File: src/rtl/cpu_pkg.sv
// Shared CPU datapath definitions: data word width and word type.
package cpu_pkg;

  localparam int DW = 32;

  typedef logic [DW-1:0] word_t;

endpackage : cpu_pkg

File: src/rtl/dmem.sv
// Word-organised data memory for the single-cycle CPU load/store path.
// Combinational read, synchronous write, asynchronous active-low clear of
// every word. The byte address is reduced to a word index from bits
// [AW+1:2]; the byte offset and the bits above the array are discarded,
// so the address space wraps modulo DEPTH*4 bytes.
// DEPTH must be a power of two and at least 4.
module dmem
  import cpu_pkg::*;
#(
  parameter int DEPTH = 64
) (
  input  logic        clk,
  input  logic        rst_n,
  input  logic        we,
  input  logic [31:0] a,
  input  word_t       wd,
  output word_t       rd
);

  localparam int AW = $clog2(DEPTH);

  // Flop-based storage: the whole array is cleared by reset, which rules out
  // block RAM inference.
  word_t         r_mem [DEPTH];
  logic [AW-1:0] w_idx;

  // The byte offset and the aliasing high bits do not take part in decoding.
  logic          w_unused_addr_bits;

  assign w_idx              = a[AW+1:2];
  assign w_unused_addr_bits = ^{a[31:AW+2], a[1:0]};

  // Write port: clear everything while reset is low, otherwise store one full word.
  always_ff @(posedge clk or negedge rst_n) begin
    if (!rst_n) begin
      for (int i = 0; i < DEPTH; i++) begin
        r_mem[i] <= '0;
      end
    end else if (we) begin
      r_mem[w_idx] <= wd;
    end
  end

  // Read port: zero-latency mux with no write bypass, so a same-cycle write
  // becomes visible only after the clock edge.
  assign rd = r_mem[w_idx];

endmodule : dmem

File: config.mk
export PLATFORM = asap7
export DESIGN_NAME = dmem
export DESIGN_NICKNAME = d
export VERILOG_FILES = /design/src/rtl/cpu_pkg.sv /design/src/rtl/dmem.sv
export SDC_FILE = /design/constraint.sdc
export NUM_CORES = 2
export LEC_CHECK = 0
export ABC_AREA = 1
export BUFFER_PORTS_ARGS = -buffer_cell BUFx2_ASAP7_75t_R
export CAP_MARGIN = 20
export CORE_MARGIN = 3
export CORE_UTILIZATION = 50
export CORNER = TC
export CTS_CLUSTER_DIAMETER = 20
export DETAILED_ROUTE_END_ITERATION = 8
export PLACE_DENSITY = 0.78
export SYNTH_ARGS = -nofsm -noshare
export SYNTH_HDL_FRONTEND = slang
export SYNTH_SLANG_ARGS = --single-unit
File: constraint.sdc
# times in ps, capacitances in fF
create_clock -name clk -period 625 [get_ports clk]
set_input_delay 62.5 -clock clk [delete_from_list [all_inputs] [get_ports clk]]
set_output_delay 62.5 -clock clk [all_outputs]
set_load 2 [all_outputs]
==> flow_summary.yaml <==
outcome:
  outcome: "finished with violations"
  violations: "slew limit"
timing:
  finalCriticalPeriod_ps: 548.9
  worst_pin_slew_ps: 355.4
  slew_headroom_pct: -11.07
  finalSetupViolCount: 0
  final_hold_viol_count: 0
  rsz0062_at_grt: "no"
  fmax_ghz: 1.822
  fin_crit_sh_pct: 87.83
  totalNegativeSetupSlack_ps: 0
  fin_skew_ps: 0
  slew_violations: 61
global_route:
  overflow: 0
  grt_max_degree: 129
  grt.total_usage_pct: 11.78
  grt_pass1_wl_um: 59500
  grt_pass1_vias: 96040
power:
  power_density_nw_per_um2: 5935
  p_leak_nw: 1224
  p_switching_mw: 3.180
  swShare_pct: 29.89
  p_int_mw: 7.457
  combPwrFrac_pct: 21.9
  pwr-share-clk_pct: 32.8
  max-vdd-ir-drop_v: 0.004723
  pwr-share-seq_pct: 45.3
synthesis:
  syn_inst: 11530
  synth_ff_type: "DFFASRHQNx1"
  synth_area_per_cell_sq_um: 0.1429
  ys_async_sr_fraction_pct: 100.0
  synth_top_area_share_pct: 47.11
  ys_types: 26
  synth_common_cells: "2522 x NOR2x1, 2048 x DFFASRHQNx1, 1906 x NAND2x1, 1263 x AO21x1, 874 x OA21x2"
  synthTopCellsByArea: "DFFASRHQNx1 47%, NOR2x1 13%, NAND2x1 10%"
  ys_seq_area_share_pct: 47.11
  ys_ff_latch: 2048
  synth.most_common_cell: "NOR2x1"
  syn_area_sq_um: 1648
  synth_top_area_cell: "DFFASRHQNx1"
  yosysWarnings: 1
drt:
  via_count: 111400
  wl_per_cell_um: 2.922
  dr.pass1.iters: 5
  drt_wl_total_um: 40590
  drc_errors: 0
  routed_via_density: 8.020
  drt_iter0_drc: 2574
  ant_nets: 0
layout:
  fin_cells: 13890
  layout-drive-gt1-share_pct: 13.31
  fillers: 15990
  diodes: 0
  syn_to_final_growth_pct: 8.757
  multi_input_area_sq_um: 778.7
  ff_latch_area_sq_um: 776.4
  finalNetCount: 13230
  reg.largest.list: "r_mem x2048"
  largest_register_ff_count: 2048
  regMostFlops: "r_mem"
worst_setup_path:
  critical_path_class: "input port to primary output"
  worstSetupStartpointType: "input port"
  endpoint_kind: "primary output"
  cp.arrival_ps: 486
  cp_max_fo: 47
  worstPathRequired_ps: 563
  reg2regPathDepth: 3
placement:
  dp.cells: 13670
  place_congestion: 0.5887
  port_buffers: 72
  hpwl_um: 25550
floorplan:
  rows: 211
  chipWidth_um: 63.41
  ios: 99
  die-area_sq_um: 4021
  core_area_sq_um: 3267
  dieHeight_um: 63.41
  start_util_pct: 50.44
min_path:
  min_path_type: "input port to async pin"
cts:
  root_buffer: "BUFx16f"
  clk_latency_ps: 109
  htree_levels: 3
  cts_tree: "done"
  cts_sinks: 2048
  clk_pin_slew_worst_paths_ps: 16
  clockBufferDepth: 3
  numCtsBuffers: 109
  cts_resized: 0
run:
  cap_violations: 0
## final timing paths
path,startpoint,to,slack [ps]
min in group clk,wd[2],r_mem[2]$_DFFE_PN0P_,25
worst min-delay path,rst_n,r_mem[1320]$_DFFE_PN0P_,23
worst min register to register,r_mem[856]$_DFFE_PN0P_,r_mem[856]$_DFFE_PN0P_,70
max in group asynchronous,rst_n,r_mem[1687]$_DFFE_PN0P_,352
worst max-delay path,a[2],rd[29],76
worst max register to register,r_mem[1497]$_DFFE_PN0P_,r_mem[1497]$_DFFE_PN0P_,491
## stage by stage
step	hold slack (ps)	utilization (%)	power [mW]	setup WS (ps)	cell area, sq um
6_report	23.44	54.86	10.64	76.06	1792
5_1_grt	13.20	54.86	10.89	70.01	1792
4_1_cts	1.689	54.81	10.61	96.31	1791
3_5_place_dp	69.53	52.90	7.191	83.14	1728
3_3_place_gp	69.64	52.88	7.159	85.00	1728
2_1_floorplan	41.34	-	6.866	269.5	1738
## cells by family (layout without fill, tap and decap cells)
logic type             count (synthesis)  after routing  synth area share [%]
AOI/OAI and AO/OA                   3407           3407                 21.41
buffers and inverters               1323           1003                 5.642
DFF                                 2048           2048                 47.11
other                                  1           2048              0.002654
and+or+nand+nor                     4752           4752                 25.84
## final cells by class
class / count / area share (%)
clock buffers: 160 / 3.144
clock inverters: 46 / 0.2920
tie cells: 2048 / 4.998
multi-input cells: 8159 / 43.44
repair buffers: 469 / 2.954
flip-flops and latches: 2048 / 43.31
well taps: 635 / 1.033
inverters: 328 / 0.8199
## per-layer routing
metal | vias up | track usage (%) | wire length, um
M2 | 63470 | 28.48 | 12820
M7 | - | 0 | 1
M5 | 4 | 1.776 | 914
M1 | 38270 | - | -
M4 | 446 | 3.028 | 6904
M3 | 9222 | 24.18 | 19950
M6 | 2 | 0 | 0
## layout by cell type (no fill, tap or decap), types with 129 or more instances in the layout
cell type    Yosys  routed
DFFASRHQNx1   2048    2048
AO21x1        1263    1263
NAND2x1       1906    1906
BUFx6f          37     129
OAI22x1        168     168
TIEHIx1          1    2048
OA21x2         874     874
AOI21x1        253     253
INVx1          318     318
NOR2x1        2522    2522
OAI21x1        848     848
BUFx3          127     219
AND2x2         151     151
## critical path, stage by stage
cell	delay [ps]
BUFx8	27
INVx8	63
BUFx10	54
NOR2x1	30
OAI21x1	19
AOI21x1	18
OAI21x1	26
NAND2x1	14
NOR2x1	20
NAND2x1	18
BUFx2	26
## repair_timing
action / in CTS / in global routing
setup buffers: 0 / 0
hold buffers: 14 / 0
endpoints found under the hold margin: 429 / 0
## power groups by stage
stage / registers, mW / logic [mW] / clock network, mW
detailed placement: 4.89 / 2.30 / 0
global placement: 4.89 / 2.27 / 0
global route: 4.85 / 2.45 / 3.59
CTS: 4.82 / 2.31 / 3.48
floorplan: 4.84 / 2.02 / 0
finish: 4.82 / 2.33 / 3.48
Power figures use the tool's default switching activity.
